===== src/rtl/ofs_rst_seq_pkg.sv =====
// Shared types and default constants for the OFS reset sequencer.
package ofs_rst_seq_pkg;

  typedef enum logic [2:0] {
    ST_IDLE    = 3'd0,
    ST_STABLE  = 3'd1,
    ST_RELEASE = 3'd2,
    ST_RUN     = 3'd3,
    ST_HOLD    = 3'd4
  } seq_state_e;

  localparam int unsigned DEF_NUM_DOMAINS        = 4;
  localparam int unsigned DEF_CNT_W              = 16;
  localparam int unsigned DEF_LOCK_STABLE_CYCLES = 1024;
  localparam int unsigned DEF_DOMAIN_DLY         = 64;
  localparam int unsigned DEF_HOLD_CYCLES        = 32;

  // Saturating increment for the 8-bit lock-loss event counter.
  function automatic logic [7:0] sat_inc8(input logic [7:0] v);
    return (v == 8'hFF) ? v : v + 8'd1;
  endfunction

endpackage


===== src/rtl/fim_resync.sv =====
// Multi-stage flop synchronizer with asynchronous active-low clear.
module fim_resync #(
  parameter int unsigned WIDTH  = 1,
  parameter int unsigned STAGES = 2
) (
  input  logic             clk,
  input  logic             rst_n,
  input  logic [WIDTH-1:0] d,
  output logic [WIDTH-1:0] q
);

  logic [STAGES-1:0][WIDTH-1:0] sync_q;

  // Shift the input through the synchronizer chain.
  always_ff @(posedge clk or negedge rst_n) begin
    if (!rst_n) begin
      sync_q <= '0;
    end else begin
      sync_q[0] <= d;
      for (int unsigned i = 1; i < STAGES; i++) begin
        sync_q[i] <= sync_q[i-1];
      end
    end
  end

  assign q = sync_q[STAGES-1];

endmodule


===== src/rtl/ofs_rst_sequencer.sv =====
// Ordered per-domain reset release, qualified by a stable PLL lock.
module ofs_rst_sequencer
  import ofs_rst_seq_pkg::*;
#(
  parameter int unsigned                    NUM_DOMAINS        = DEF_NUM_DOMAINS,
  parameter int unsigned                    CNT_W              = DEF_CNT_W,
  parameter int unsigned                    LOCK_STABLE_CYCLES = DEF_LOCK_STABLE_CYCLES,
  parameter logic [NUM_DOMAINS*CNT_W-1:0]   DOMAIN_DLY         = {NUM_DOMAINS{CNT_W'(DEF_DOMAIN_DLY)}},
  parameter int unsigned                    HOLD_CYCLES        = DEF_HOLD_CYCLES
) (
  input  logic                   clk,
  input  logic                   rst_n,
  input  logic                   pll_locked,
  input  logic                   sw_rst_req,
  output logic [NUM_DOMAINS-1:0] domain_rst_n,
  output logic                   seq_done,
  output logic [2:0]             seq_state,
  output logic [7:0]             lock_loss_cnt
);

  localparam int unsigned      IDX_W       = (NUM_DOMAINS > 1) ? $clog2(NUM_DOMAINS) : 1;
  localparam logic [CNT_W-1:0] STABLE_LAST = CNT_W'((LOCK_STABLE_CYCLES > 0) ? LOCK_STABLE_CYCLES - 1 : 0);
  localparam logic [CNT_W-1:0] HOLD_LAST   = CNT_W'((HOLD_CYCLES > 0) ? HOLD_CYCLES - 1 : 0);
  localparam logic [IDX_W-1:0] IDX_LAST    = IDX_W'(NUM_DOMAINS - 1);

  logic                   lock;
  logic                   rst_ready;
  seq_state_e             state_q, state_d;
  logic [CNT_W-1:0]       cnt_q, cnt_d;
  logic [IDX_W-1:0]       idx_q, idx_d;
  logic [NUM_DOMAINS-1:0] dom_q, dom_d;
  logic                   done_q, done_d;
  logic [7:0]             loss_q, loss_d;
  logic [CNT_W-1:0]       dly_sel;
  logic [CNT_W-1:0]       dly_last;

  fim_resync #(
    .WIDTH  (1),
    .STAGES (2)
  ) u_lock_sync (
    .clk   (clk),
    .rst_n (rst_n),
    .d     (pll_locked),
    .q     (lock)
  );

  // Reset deassertion is re-timed so the FSM only leaves IDLE on a clean edge.
  fim_resync #(
    .WIDTH  (1),
    .STAGES (2)
  ) u_rst_sync (
    .clk   (clk),
    .rst_n (rst_n),
    .d     (1'b1),
    .q     (rst_ready)
  );

  // Select the release delay of the domain currently being sequenced; 0 acts as 1.
  always_comb begin
    dly_sel = '0;
    for (int unsigned i = 0; i < NUM_DOMAINS; i++) begin
      if (idx_q == IDX_W'(i)) dly_sel = DOMAIN_DLY[i*CNT_W +: CNT_W];
    end
    dly_last = (dly_sel == '0) ? '0 : dly_sel - 1'b1;
  end

  // Next-state logic; lock loss outranks a software request in the same cycle.
  always_comb begin
    state_d = state_q;
    cnt_d   = cnt_q;
    idx_d   = idx_q;
    dom_d   = dom_q;
    done_d  = done_q;
    loss_d  = loss_q;

    if (state_q != ST_IDLE && !lock) begin
      state_d = ST_IDLE;
      cnt_d   = '0;
      idx_d   = '0;
      dom_d   = '0;
      done_d  = 1'b0;
      if (state_q != ST_STABLE) loss_d = sat_inc8(loss_q);
    end else if (sw_rst_req && (state_q == ST_RELEASE || state_q == ST_RUN)) begin
      state_d = ST_HOLD;
      cnt_d   = '0;
      idx_d   = '0;
      dom_d   = '0;
      done_d  = 1'b0;
    end else begin
      case (state_q)
        ST_IDLE: begin
          cnt_d  = '0;
          idx_d  = '0;
          dom_d  = '0;
          done_d = 1'b0;
          if (lock && rst_ready) state_d = ST_STABLE;
        end
        ST_STABLE: begin
          if (cnt_q == STABLE_LAST) begin
            state_d = ST_RELEASE;
            cnt_d   = '0;
            idx_d   = '0;
          end else begin
            cnt_d = cnt_q + 1'b1;
          end
        end
        ST_RELEASE: begin
          if (cnt_q == dly_last) begin
            cnt_d = '0;
            for (int unsigned i = 0; i < NUM_DOMAINS; i++) begin
              if (idx_q == IDX_W'(i)) dom_d[i] = 1'b1;
            end
            if (idx_q == IDX_LAST) begin
              state_d = ST_RUN;
              done_d  = 1'b1;
              idx_d   = '0;
            end else begin
              idx_d = idx_q + 1'b1;
            end
          end else begin
            cnt_d = cnt_q + 1'b1;
          end
        end
        ST_RUN: begin
          state_d = ST_RUN;
        end
        ST_HOLD: begin
          if (cnt_q == HOLD_LAST) begin
            state_d = ST_IDLE;
            cnt_d   = '0;
          end else begin
            cnt_d = cnt_q + 1'b1;
          end
        end
        default: begin
          state_d = ST_IDLE;
          cnt_d   = '0;
          idx_d   = '0;
          dom_d   = '0;
          done_d  = 1'b0;
        end
      endcase
    end
  end

  // State, counters and registered outputs.
  always_ff @(posedge clk or negedge rst_n) begin
    if (!rst_n) begin
      state_q <= ST_IDLE;
      cnt_q   <= '0;
      idx_q   <= '0;
      dom_q   <= '0;
      done_q  <= 1'b0;
      loss_q  <= '0;
    end else begin
      state_q <= state_d;
      cnt_q   <= cnt_d;
      idx_q   <= idx_d;
      dom_q   <= dom_d;
      done_q  <= done_d;
      loss_q  <= loss_d;
    end
  end

  assign domain_rst_n  = dom_q;
  assign seq_done      = done_q;
  assign seq_state     = state_q;
  assign lock_loss_cnt = loss_q;

endmodule


===== config.mk =====
export PLATFORM = asap7
export DESIGN_NAME = ofs_rst_sequencer
export DESIGN_NICKNAME = d
export VERILOG_FILES = /design/src/rtl/ofs_rst_seq_pkg.sv /design/src/rtl/fim_resync.sv /design/src/rtl/ofs_rst_sequencer.sv
export SDC_FILE = /design/constraint.sdc
export NUM_CORES = 1
export LEC_CHECK = 0
export ABC_AREA = 1
export BUFFER_PORTS_ARGS = -buffer_cell BUFx2_ASAP7_75t_R
export CORE_UTILIZATION = 55
export CORNER = BC
export CTS_CLUSTER_DIAMETER = 15
export DETAILED_ROUTE_END_ITERATION = 10
export PLACE_DENSITY = 0.76
export SLEW_MARGIN = 20
export SYNTH_ARGS = -nofsm -noshare
export SYNTH_HDL_FRONTEND = slang
export SYNTH_HIERARCHICAL = 1
export SYNTH_MINIMUM_KEEP_SIZE = 0
export SYNTH_SLANG_ARGS = --single-unit
export TNS_END_PERCENT = 100

===== constraint.sdc =====
# times in ps, capacitances in fF
create_clock -name clk -period 240 [get_ports clk]
set_input_delay 48 -clock clk [delete_from_list [all_inputs] [get_ports clk]]
set_output_delay 48 -clock clk [all_outputs]
set_load 5 [all_outputs]

# Word-level counts from Yosys, hierarchy flattened
# Cells that the tools add are included.
# word_totals
in_bits	4
regBits	38
word_cells	96
# classes
mux	37
n_bitwise	1
n_addsub	4
n_eq_ne	23
n_reduce_logical	18
# ops
op	count
16-bit two-way mux	8
16-bit case mux with 4 select lines	1
3-bit two-way mux	7
3-bit AND reduction	6
16-bit by 1-bit adder with 16-bit output, second input constant	1
16-bit by 10-bit == test with 1-bit output, second input constant	1
16-bit == test	1
16-bit by 5-bit == test with 1-bit output, second input constant	1
16-bit logical NOT	1
4-bit by 2-bit inequality test with 1-bit output, second input constant	4
16-bit by 1-bit subtractor with 16-bit output, second input constant	1
3-bit case mux with 5 select lines	1
7-bit two-way mux	2
4-bit two-way mux	3
4-bit inequality test, second input constant	3
2-bit two-way mux	5
3-bit by 1-bit inequality test with 1-bit output, second input constant	3
8-bit by 1-bit adder with 8-bit output, second input constant	1
8-bit == test, second input constant	1
4-bit case mux with 2 select lines	1
1-bit two-way mux	7
3-bit by 2-bit == test with 1-bit output, second input constant	2
2-bit case mux with 3 select lines	1
5-bit AND reduction	1
17 further kinds	20

# Longest topological paths before layout
# Gate-level depths: netlist (run 1).
# depth
word_depth	12
ltp_mapped	9

# By module
# Netlist (run 1), hierarchy kept.
# by_module_without_submodules
module	n_inst	cells_each	area_each_um2	seq_area_each_um2
ofs_rst_sequencer	1	249	33.242	12.510
fim_resync	2	5	0.948	0.758

# Worst setup path before layout (run 1)
# OpenSTA, ideal clock, no wires.
# synth_timing
path_type	flip-flop to flip-flop
startpoint	reg loss_q[2], in the netlist lock_loss_cnt[2]
endpoint	reg loss_q[0], in the netlist lock_loss_cnt[0]
period_less_slack_ps	212.5
n_path_buf	1
arrival_ps	197.8
stages_incl_launch_ff	9
t_required_ps	225.3
path_slack_ps	27.5
cell_sequence	DFFASRHQNx1 INVx1 NAND2x1 NOR2x1 NAND2x1 NOR2x1 AO21x1 BUFx3 XOR2x2
# synth_via
elab_chain_cells	3
# synth_rtl
element	line	source
start, declared	ofs_rst_sequencer.sv:33	logic [7:0] loss_q, loss_d;
start signal, assigned	ofs_rst_sequencer.sv:161	loss_q <= loss_d;
8-bit == test	ofs_rst_seq_pkg.sv:20	return (v == 8'hFF) ? v : v + 8'd1;
1-bit NOT (no source line)	-	
3-bit AND reduction (no source line)	-	
# No other way between the ends.
# A chain may end at the register's enable or synchronous reset.

# Final worst setup path (run 1)
# layout_timing
startpoint	reg state_q[0], in the netlist seq_state[0]
endpoint	reg cnt_q[5]
# layout_via
elab_chain_cells	5
word_cells_on_any_way	12
# layout_rtl
element	line	source
start, declared	ofs_rst_sequencer.sv:28	seq_state_e state_q, state_d;
start signal, assigned	ofs_rst_sequencer.sv:156	state_q <= state_d;
branches (longest 5 deep; another with 16-bit case mux with 4 select lines)	-	
end signal, assigned	ofs_rst_sequencer.sv:157	cnt_q <= cnt_d;
end, declared	ofs_rst_sequencer.sv:29	logic [CNT_W-1:0] cnt_q, cnt_d;
# Parallel ways; which one is timed is not known.

==> results.txt, run 1 <==
----------------------------------------------------
[Global route]
  GR M2 Demand/Resource ... 15.0%
  Layer carrying the most global-route usage ... M2
  Total global routing overflow ... 0
  M4 track demand over resource in global routing ... 2.10%
  Number of global-route vias before repair ... 2090
  Overall routing resource usage ... 6.88%
  Largest net degree at the start of global routing ... 38
  Wire length of the first global-routing pass ... 889 um
  M3 demand-to-capacity share in global routing ... 14.4%

[Synth]
  Synth Cell Area ... 35.1 um^2
  Most used flip-flop cell after synthesis ... DFFASRHQNx1_ASAP7_75t_R
  Unique cell type count in the Yosys netlist ... 28
  Cells after synthesis ... 259
  Warning count from the yosys run ... 34
  Avg Cell Area, Syn ... 0.136 um^2
  Yosys reg bits ... 37
  Post-synthesis async set-or-reset flop share ... 100%
  Sequential fraction of the synthesis area ... 39.9%

[Cells and area]
  Post-layout nets ... 327
  Area grow syn2layout ... 15.5%
  Commonest non-fill, non-tap cells in the layout ... NAND2x1_ASAP7_75t_R, TIEHIx1_ASAP7_75t_R, DFFASRHQNx1_ASAP7_75t_R
  Multi-input combinational cell area ... 18.6 um^2
  Leading cell type in the layout, fill and taps excluded ... NAND2x1_ASAP7_75t_R
  Footprint of the flip-flops and latches ... 14.0 um^2
  Fraction of final layout cells sized beyond drive strength 1 ... 25.1%
  Post-Layout Cell Count ... 381
  Number of antenna diodes ... 0
  Cell area after layout ... 40.6 um^2
  Filler instances ... 350

[Worst hold path]
  Number of cells on the worst hold path ... 1
  Hold Path Class ... in -> reg

[Die]
  Die Height ... 9.99 um
  Die area ... 99.8 um^2
  Num rows ... 29
  Initial core utilization ... 56.5%
  Placeable Area ... 62.2 um^2
  Num ports ... 20
  Die outline width ... 9.99 um

[Routing]
  Count of vias placed by the detailed router ... 2149
  Post-detailed-routing wire length ... 500 um
  Number of detailed-routing iterations run before antenna repair ... 2
  Via density per instance ... 5.64
  WL M3 ... 255 um
  Drc violations ... 0
  M2 Routed Length ... 199 um
  Number of routed nets with antenna violations ... 0
  Drt initial violations ... 12
  Wire length on M4 ... 35 um
  Average routed wire per standard cell ... 1.31 um

[Clock network]
  Number of buffers created by CTS ... 5
  Worst skew pair latency ... 39 ps
  Count of buffers added by post-CTS timing repair for setup ... 0
  H-tree depth reported by CTS ... 2
  Number of hold buffers added after CTS ... 0
  CTS root buffer ... BUFx2_ASAP7_75t_R
  CTS max path bufs ... 2
  CTS tree ... done
  Count of cells resized by post-cts repair ... 0
  CTS Sinks ... 37
  Clock transition at the register clock pins on the worst setup and hold paths after CTS ... 25 ps

[Setup path]
  Nature of the critical path endpoint ... flip-flop
  WP data required ... 263 ps
  Number of cells on the worst reg-to-reg path ... 7
  Element type at the critical path start ... flip-flop
  Setup slack on the worst flop-to-flop path ... 20 ps
  Arrival time of data at the critical path endpoint ... 243 ps
  CP Max Fanout ... 10
  Worst setup path class ... reg -> reg

[Power]
  Pwr Density ... 24200 nW/um^2
  Static power due to leakage ... 19.7 nW
  VDD IR-drop max ... 5.05 mV

[Timing]
  Max-Slew Margin vs Limit ... 62.2%
  Total setup violations reported at the end of the flow ... 0
  Summed negative setup slack over all endpoints ... 0 ps
  Unrepaired setup endpoints after global routing ... false
  Worst-margin pin slew ... 121 ps
  Total count of max-transition violations in the final report ... 0
  Worst-case setup margin in the final layout ... 19.7 ps
  FMAX ... 4540 MHz
  Post-route fraction of the period consumed by the critical path ... 91.8%
  Hold Fails Final Rpt ... 0
  Final critical delay including setup and external delays ... 220 ps
  Final Skew ... 4.27 ps
  Hold_ws ... 7.58 ps

[Status]
  Outcome ... completed

[Placement]
  Placed insts ... 374
  Instance area at placement ... 40.0 um^2
  Worst-case setup slack after placement ... 21.7 ps
  I/O Buffers ... 19
  Final RePlAce weighted congestion ... 0.549
  Half-perimeter wire length after placement ... 390 um

[Flow run]
  Number of violations of the max-capacitance limit ... 0

----------------------------------------------------
[power by group]
part	internal, mW	leakage (nW)	switching, mW
Clock	0.0522	0.413	0.0734
Combinational	0.219	15.4	0.376
Sequential	0.216	3.87	0.0444
Total	0.487	19.7	0.494
[state kept, by name, summed over array words and instances, names as in the netlist]
name                cells
seq_state               3
cnt_q                  16
u_lock_sync/q           1
lock_loss_cnt           8
idx_q                   2
domain_rst_n            4
u_lock_sync/sync_q      1
u_rst_sync/q            1
u_rst_sync/sync_q       1
[routing by layer]
metal  up-vias  part of all wire, %
M7           -                    0
M6           0                    0
M5           0                  1.8
M4          16                  7.0
M3          76                   51
M2        1178                   40
M1         879                    -
[cell type report]
class,count,share of cell area [%]
clock buffers,7,1.51
inverters,43,5.17
multi-input cells,173,45.8
flip-flops and latches,37,34.6
well taps,58,4.17
tie cells,38,4.10
repair buffers,25,4.71
[metrics by stage]
step	util, %	power, mW
floorplan	-	0.771
global placement	64.3	0.859
detailed placement	64.3	0.863
CTS	65.3	0.986
global route	65.3	1.02
finish	65.3	0.981
[worst paths after layout]
check	from	to
setup reg to reg	seq_state[0]	cnt_q[5]
hold / removal	pll_locked	u_lock_sync/sync_q[0]
min in group asynchronous	rst_n	cnt_q[2]
hold reg to reg	u_lock_sync/sync_q[0]	u_lock_sync/q
max in group asynchronous	rst_n	seq_state[2]
setup / recovery	seq_state[0]	cnt_q[5]
[cells in the mapped netlist, types with 4 or more instances]
library cell / n / area, um^2
AND2x2_ASAP7_75t_R: 9 / 0.787
AND3x1_ASAP7_75t_R: 6 / 0.525
AO21x1_ASAP7_75t_R: 5 / 0.437
AOI21x1_ASAP7_75t_R: 13 / 1.52
DFFASRHQNx1_ASAP7_75t_R: 37 / 14.0
INVx1_ASAP7_75t_R: 35 / 1.53
INVx3_ASAP7_75t_R: 5 / 0.365
NAND2x1_ASAP7_75t_R: 41 / 3.59
NAND3x1_ASAP7_75t_R: 7 / 1.12
NOR2x1_ASAP7_75t_R: 34 / 2.97
NOR2x2_ASAP7_75t_R: 4 / 0.583
OAI21x1_ASAP7_75t_R: 22 / 2.57
OR2x2_ASAP7_75t_R: 5 / 0.437
XNOR2x2_ASAP7_75t_R: 4 / 0.642
XOR2x2_ASAP7_75t_R: 13 / 2.08
[worst max-delay path, stage by stage, from the launching register on]
cell,delay (ps)
DFFASRHQNx1_ASAP7_75t_R,59
INVx2_ASAP7_75t_R,15
AND3x1_ASAP7_75t_R,28
INVx1_ASAP7_75t_R,11
AOI21x1_ASAP7_75t_R,20
OR2x4_ASAP7_75t_R,27
OAI21x1_ASAP7_75t_R,28
NOR2x1_ASAP7_75t_R,14
[kinds of logic after synthesis]
| kind of cell | count (synthesis) | share of synthesized area (%) |
|---|---|---|
| AOI/OAI and AO/OA | 43 | 13.9 |
| xor gates and xnor gates | 17 | 7.76 |
| DFF | 37 | 39.9 |
| and+or+nand+nor | 113 | 31.2 |
| other | 3 | 0.373 |
| buffers and inverters | 46 | 6.85 |
Note: power is estimated with default switching activity, not from simulation.
==> run 2: changes to the inputs <==
--- a/config.mk
+++ b/config.mk
@@ -7,11 +7,11 @@
 export LEC_CHECK = 0
 export ABC_AREA = 1
 export BUFFER_PORTS_ARGS = -buffer_cell BUFx2_ASAP7_75t_R
-export CORE_UTILIZATION = 55
+export CORE_UTILIZATION = 54
 export CORNER = BC
 export CTS_CLUSTER_DIAMETER = 15
 export DETAILED_ROUTE_END_ITERATION = 10
-export PLACE_DENSITY = 0.76
+export PLACE_DENSITY = 0.77
 export SLEW_MARGIN = 20
 export SYNTH_ARGS = -nofsm -noshare
 export SYNTH_HDL_FRONTEND = slang
==> constraint.sdc (replaced) <==
# times in ps, capacitances in fF
create_clock -name clk -period 180 [get_ports clk]
set_input_delay 36 -clock clk [delete_from_list [all_inputs] [get_ports clk]]
set_output_delay 36 -clock clk [all_outputs]
set_load 5 [all_outputs]
==> results.txt, run 2 (synthesis gave the netlist of run 1 again) <==
----------------------------------------------------
[Cells and area]
  Number of antenna diodes ... 0
  Commonest non-fill, non-tap cells in the layout ... BUFx3_ASAP7_75t_R, TIEHIx1_ASAP7_75t_R, DFFASRHQNx1_ASAP7_75t_R
  Biggest register ... cnt_q
  Fraction of final layout cells sized beyond drive strength 1 ... 41.2%
  Filler instances ... 333
  Footprint of the flip-flops and latches ... 14.0 um^2
  Fraction of the core area covered by cells at the end of the flow ... 76.2%
  Area grow syn2layout ... 35.8%
  Post-layout nets ... 391
  Multi-input combinational cell area ... 19.3 um^2
  Leading cell type in the layout, fill and taps excluded ... BUFx3_ASAP7_75t_R
  Cell area after layout ... 47.7 um^2
  Largest register FFs ... 16

[Routing]
  Drt initial violations ... 49
  Number of detailed-routing iterations run before antenna repair ... 2
  Drc violations ... 0
  Via density per instance ... 5.65
  Average routed wire per standard cell ... 1.33 um
  Count of vias placed by the detailed router ... 2520
  Post-detailed-routing wire length ... 591 um
  Number of routed nets with antenna violations ... 0

[Power]
  Pwr Density ... 35300 nW/um^2
  Sw Pwr ... 0.764 mW
  VDD IR-drop max ... 8.72 mV
  Static power due to leakage ... 28.9 nW
  Switching share of power ... 45.4%
  Sequential group share of total power ... 20.0%
  Clock power frac ... 13.5%
  Part of the total power dissipated in combinational logic ... 66.5%
  Internal ... 0.920 mW
  Final Total Pwr ... 1.68 mW

[Clock network]
  Clock transition at the register clock pins on the worst setup and hold paths after CTS ... 27 ps
  CTS root buffer ... BUFx2_ASAP7_75t_R
  CTS Sinks ... 37
  Number of buffers created by CTS ... 5
  Worst skew pair latency ... 40 ps
  CTS max path bufs ... 2
  H-tree depth reported by CTS ... 2
  CTS tree ... done

[Die]
  Num rows ... 29
  Die area ... 101 um^2
  Placeable Area ... 62.6 um^2
  Num ports ... 20
  Die outline width ... 10.1 um
  Die Height ... 10.1 um
  Initial core utilization ... 56.2%

[Setup path]
  Worst setup path class ... reg -> reg
  Cell at the slowest stage of the critical path ... DFFASRHQNx1_ASAP7_75t_R
  Slowest Stage Delay on Critical Path ... 53 ps
  CP cell instances ... NAND2x1, OAI21x1, NAND2x2, NOR2x2, NAND2x2, AOI21x1, AOI21x1
  Setup slack on the worst flop-to-flop path ... -13 ps
  Arrival time of data at the critical path endpoint ... 219 ps
  Nature of the critical path endpoint ... flip-flop
  CP Max Fanout ... 8
  Element type at the critical path start ... flip-flop
  WP data required ... 206 ps

[Worst hold path]
  Hold Path Class ... in -> reg

[Timing]
  Post-route fraction of the period consumed by the critical path ... 107%
  Total setup violations reported at the end of the flow ... 31
  Final Skew ... 3.73 ps
  FMAX ... 5190 MHz
  Unrepaired setup endpoints after global routing ... true
  Final critical delay including setup and external delays ... 193 ps
  Hold_ws ... 3.95 ps
  Max-Slew Margin vs Limit ... 62.1%
  Total count of max-transition violations in the final report ... 0
  Worst-margin pin slew ... 121 ps
  Hold Fails Final Rpt ... 0
  Worst-case setup margin in the final layout ... -12.5 ps

[Placement]
  Final RePlAce weighted congestion ... 0.560
  Instance area at placement ... 45.1 um^2
  Worst-case setup slack after placement ... -20.8 ps
  Half-perimeter wire length after placement ... 457 um
  I/O Buffers ... 19

[Global route]
  Overall routing resource usage ... 7.74%
  Total global routing overflow ... 0
  Number of global-route vias before repair ... 2374
  Largest net degree at the start of global routing ... 38
  Wire length of the first global-routing pass ... 1010 um

[Status]
  Outcome ... finished, violations left
  Violated checks ... setup timing

[Flow run]
  Number of violations of the max-capacitance limit ... 0

----------------------------------------------------
-- run 2: path summary, 6_finish.rpt --
| kind | startpoint | end | cells past startpoint |
|---|---|---|---|
| min in group asynchronous | rst_n | cnt_q[3] | 1 |
| worst min register to register | u_lock_sync/sync_q[0] | u_lock_sync/q | 1 |
| max in group asynchronous | rst_n | domain_rst_n[0] | 1 |
| worst max register to register | seq_state[0] | idx_q[0] | 7 |
| worst min-delay path | pll_locked | u_lock_sync/sync_q[0] | 2 |
| worst max-delay path | seq_state[0] | idx_q[0] | 7 |
-- run 2: per-stage QoR --
step,setup TNS (ps),instances
final,-261,446
after global routing,-442,446
after CTS,-207,440
after detailed placement,-392,425
after global placement,-297,425
after floorplan,-569,294
-- run 2: area by class of cell --
| type | count | area share, % |
|---|---|---|
| tie | 38 | 3.48 |
| clock buffer | 7 | 1.74 |
| sequential | 37 | 29.4 |
| tap | 58 | 3.55 |
| timing repair buffer | 89 | 16.6 |
| inverter | 43 | 4.58 |
| clock inverter | 1 | 0.183 |
| multi-input combinational | 173 | 40.4 |
-- run 2: worst max-delay path: cells and delay by family, from the launching register on --
family             cells  cell delay, ps
and+or+nand+nor        4              84
AOI/OAI and AO/OA      3              40
DFF                    1              53
-- run 2: power by group through the flow --
stage	sequential (mW)	combinational [mW]	clock, mW
6_report	0.336	1.12	0.227
5_1_grt	0.340	1.16	0.238
4_1_cts	0.337	1.09	0.229
3_5_place_dp	0.351	1.01	0
3_3_place_gp	0.349	0.999	0
2_1_floorplan	0.357	0.713	0
-- run 2: per-layer routing --
metal | global-route usage [%] | share of wire, % | up-vias | wire length (um)
M7 | 0 | 0 | - | 0
M6 | 0 | 0 | 0 | 0
M5 | 1.73 | 1.9 | 0 | 11
M4 | 2.27 | 7.4 | 14 | 44
M3 | 16.8 | 52 | 103 | 310
M2 | 16.6 | 38 | 1395 | 224
M1 | - | - | 1008 | -
-- run 2: what timing repair did --
item                                    in CTS  in global routing
hold endpoints to repair                     1                  0
endpoints found under the setup margin      33                 34
pin swaps                                   20                  8
setup buffers                                6                  6
hold buffers                                 1                  0
resized for setup                           11                  5
cloned                                       0                  0
==> run 3: changes to the inputs <==
--- a/config.mk
+++ b/config.mk
@@ -6,12 +6,12 @@
 export NUM_CORES = 1
 export LEC_CHECK = 0
 export ABC_AREA = 1
-export BUFFER_PORTS_ARGS = -buffer_cell BUFx2_ASAP7_75t_R
-export CORE_UTILIZATION = 54
+export CORE_UTILIZATION = 55
 export CORNER = BC
 export CTS_CLUSTER_DIAMETER = 15
 export DETAILED_ROUTE_END_ITERATION = 10
-export PLACE_DENSITY = 0.77
+export DONT_BUFFER_PORTS = 1
+export PLACE_DENSITY = 0.76
 export SLEW_MARGIN = 20
 export SYNTH_ARGS = -nofsm -noshare
 export SYNTH_HDL_FRONTEND = slang
==> results.txt, run 3 (synthesis gave the netlist of run 1 again) <==
----------------------------------------------------
[Status]
  Outcome ... finished, violations left
  Violated checks ... setup timing

[Cells and area]
  Post-Layout Cell Count ... 432
  Leading cell type in the layout, fill and taps excluded ... BUFx3_ASAP7_75t_R
  Area grow syn2layout ... 32.7%
  Fraction of final layout cells sized beyond drive strength 1 ... 39.0%
  Biggest register ... cnt_q
  Footprint of the flip-flops and latches ... 14.0 um^2
  Post-layout nets ... 377
  Filler instances ... 315
  Commonest non-fill, non-tap cells in the layout ... BUFx3_ASAP7_75t_R, TIEHIx1_ASAP7_75t_R, DFFASRHQNx1_ASAP7_75t_R
  Fraction of the core area covered by cells at the end of the flow ... 75.0%
  Number of antenna diodes ... 0
  Multi-input combinational cell area ... 19.4 um^2
  Largest register FFs ... 16

[Timing]
  Worst-case setup margin in the final layout ... -15.4 ps
  Final critical delay including setup and external delays ... 195 ps
  Worst-margin pin slew ... 121 ps
  Unrepaired setup endpoints after global routing ... true
  Summed negative setup slack over all endpoints ... -290 ps
  Post-route fraction of the period consumed by the critical path ... 109%
  Total count of max-transition violations in the final report ... 0
  Total setup violations reported at the end of the flow ... 28
  Final Skew ... 5.51 ps
  Hold Fails Final Rpt ... 0
  Max-Slew Margin vs Limit ... 62.1%
  FMAX ... 5120 MHz

[Global route]
  Largest net degree at the start of global routing ... 38
  Overall routing resource usage ... 7.97%
  Wire length of the first global-routing pass ... 1020 um
  Number of global-route vias before repair ... 2343
  Total global routing overflow ... 0

[Routing]
  Average routed wire per standard cell ... 1.40 um
  Drc violations ... 0
  Post-detailed-routing wire length ... 604 um
  Count of vias placed by the detailed router ... 2425
  Number of detailed-routing iterations run before antenna repair ... 2
  Number of routed nets with antenna violations ... 0
  Drt initial violations ... 27
  Via density per instance ... 5.61

[Die]
  Num rows ... 29
  Placeable Area ... 62.2 um^2
  Num ports ... 20
  Die area ... 99.8 um^2
  Die Height ... 9.99 um
  Die outline width ... 9.99 um
  Initial core utilization ... 56.5%

[Setup path]
  Setup slack on the worst flop-to-flop path ... -15 ps
  Worst setup path class ... reg -> reg
  WP data required ... 206 ps
  Element type at the critical path start ... flip-flop
  CP Max Fanout ... 7
  Nature of the critical path endpoint ... flip-flop
  Arrival time of data at the critical path endpoint ... 221 ps

[Clock network]
  CTS tree ... done
  CTS root buffer ... BUFx2_ASAP7_75t_R
  Clock transition at the register clock pins on the worst setup and hold paths after CTS ... 30 ps
  CTS max path bufs ... 2
  CTS Sinks ... 37
  Worst skew pair latency ... 41 ps
  Number of buffers created by CTS ... 5
  H-tree depth reported by CTS ... 2

[Flow run]
  Number of violations of the max-capacitance limit ... 0

[Placement]
  I/O Buffers ... 0
  Final RePlAce weighted congestion ... 0.576
  Half-perimeter wire length after placement ... 448 um
  Placed insts ... 410
  Worst-case setup slack after placement ... -11.0 ps

[Worst hold path]
  Hold Path Class ... in -> reg

[Power]
  Static power due to leakage ... 28.0 nW
  VDD IR-drop max ... 8.89 mV
  Pwr Density ... 34200 nW/um^2

----------------------------------------------------
[run 3: changes by cell type in the layout (fill, tap and decap cells not counted), sizes merged]
cell and delta:
INV +2, BUF -16
[run 3: path summary, 6_finish.rpt]
kind | cells past startpoint | end | startpoint
worst min-delay path | 2 | u_lock_sync/sync_q[0] | pll_locked
worst min register to register | 1 | u_lock_sync/q | u_lock_sync/sync_q[0]
worst max register to register | 7 | cnt_q[1] | seq_state[0]
min in group asynchronous | 1 | cnt_q[14] | rst_n
worst max-delay path | 7 | cnt_q[1] | seq_state[0]
max in group asynchronous | 1 | cnt_q[1] | rst_n
[run 3: layout make-up]
| cell class | count | share of cell area (%) |
|---|---|---|
| clock inverter | 3 | 0.531 |
| tie | 38 | 3.56 |
| clock buffer | 5 | 0.781 |
| tap | 58 | 3.63 |
| inverter | 43 | 4.66 |
| sequential | 37 | 30.1 |
| multi-input combinational | 173 | 41.7 |
| timing repair buffer | 75 | 15.1 |
[run 3: timing repair]
item / in CTS / in global routing
setup buffers: 9 / 4
gates resized for setup: 9 / 5
endpoints found under the hold margin: 38 / 0
setup endpoints to repair: 31 / 33
pin swaps: 18 / 12
hold buffers: 3 / 0
[run 3: metal layers]
metal  routed length [um]  track usage, %
M6                      0               0
M2                    229            17.7
M3                    314            16.4
M7                      0               0
M5                     14            2.06
M4                     46            2.47
[run 3: metrics by stage]
step,cell area (um^2),power [mW],hold slack (ps)
CTS,46.3,1.57,2.44
global route,46.6,1.64,1.13
detailed placement,44.2,1.36,19.7
global placement,44.2,1.35,19.7
finish,46.6,1.59,2.93
floorplan,37.2,1.07,19.1
[run 3: critical path: stages (launching register included)]
cell	delay, ps
DFFASRHQNx1_ASAP7_75t_R	53
BUFx3_ASAP7_75t_R	19
OR5x1_ASAP7_75t_R	43
INVx4_ASAP7_75t_R	10
OR2x2_ASAP7_75t_R	16
OAI21x1_ASAP7_75t_R	10
BUFx6f_ASAP7_75t_R	17
NOR2x1_ASAP7_75t_R	9
[run 3: report_power, final]
group	leakage, nW	internal (mW)	switching (mW)
Sequential	3.87	0.288	0.0500
Clock	0.397	0.0492	0.119
Combinational	23.7	0.495	0.592
Total	28.0	0.832	0.762
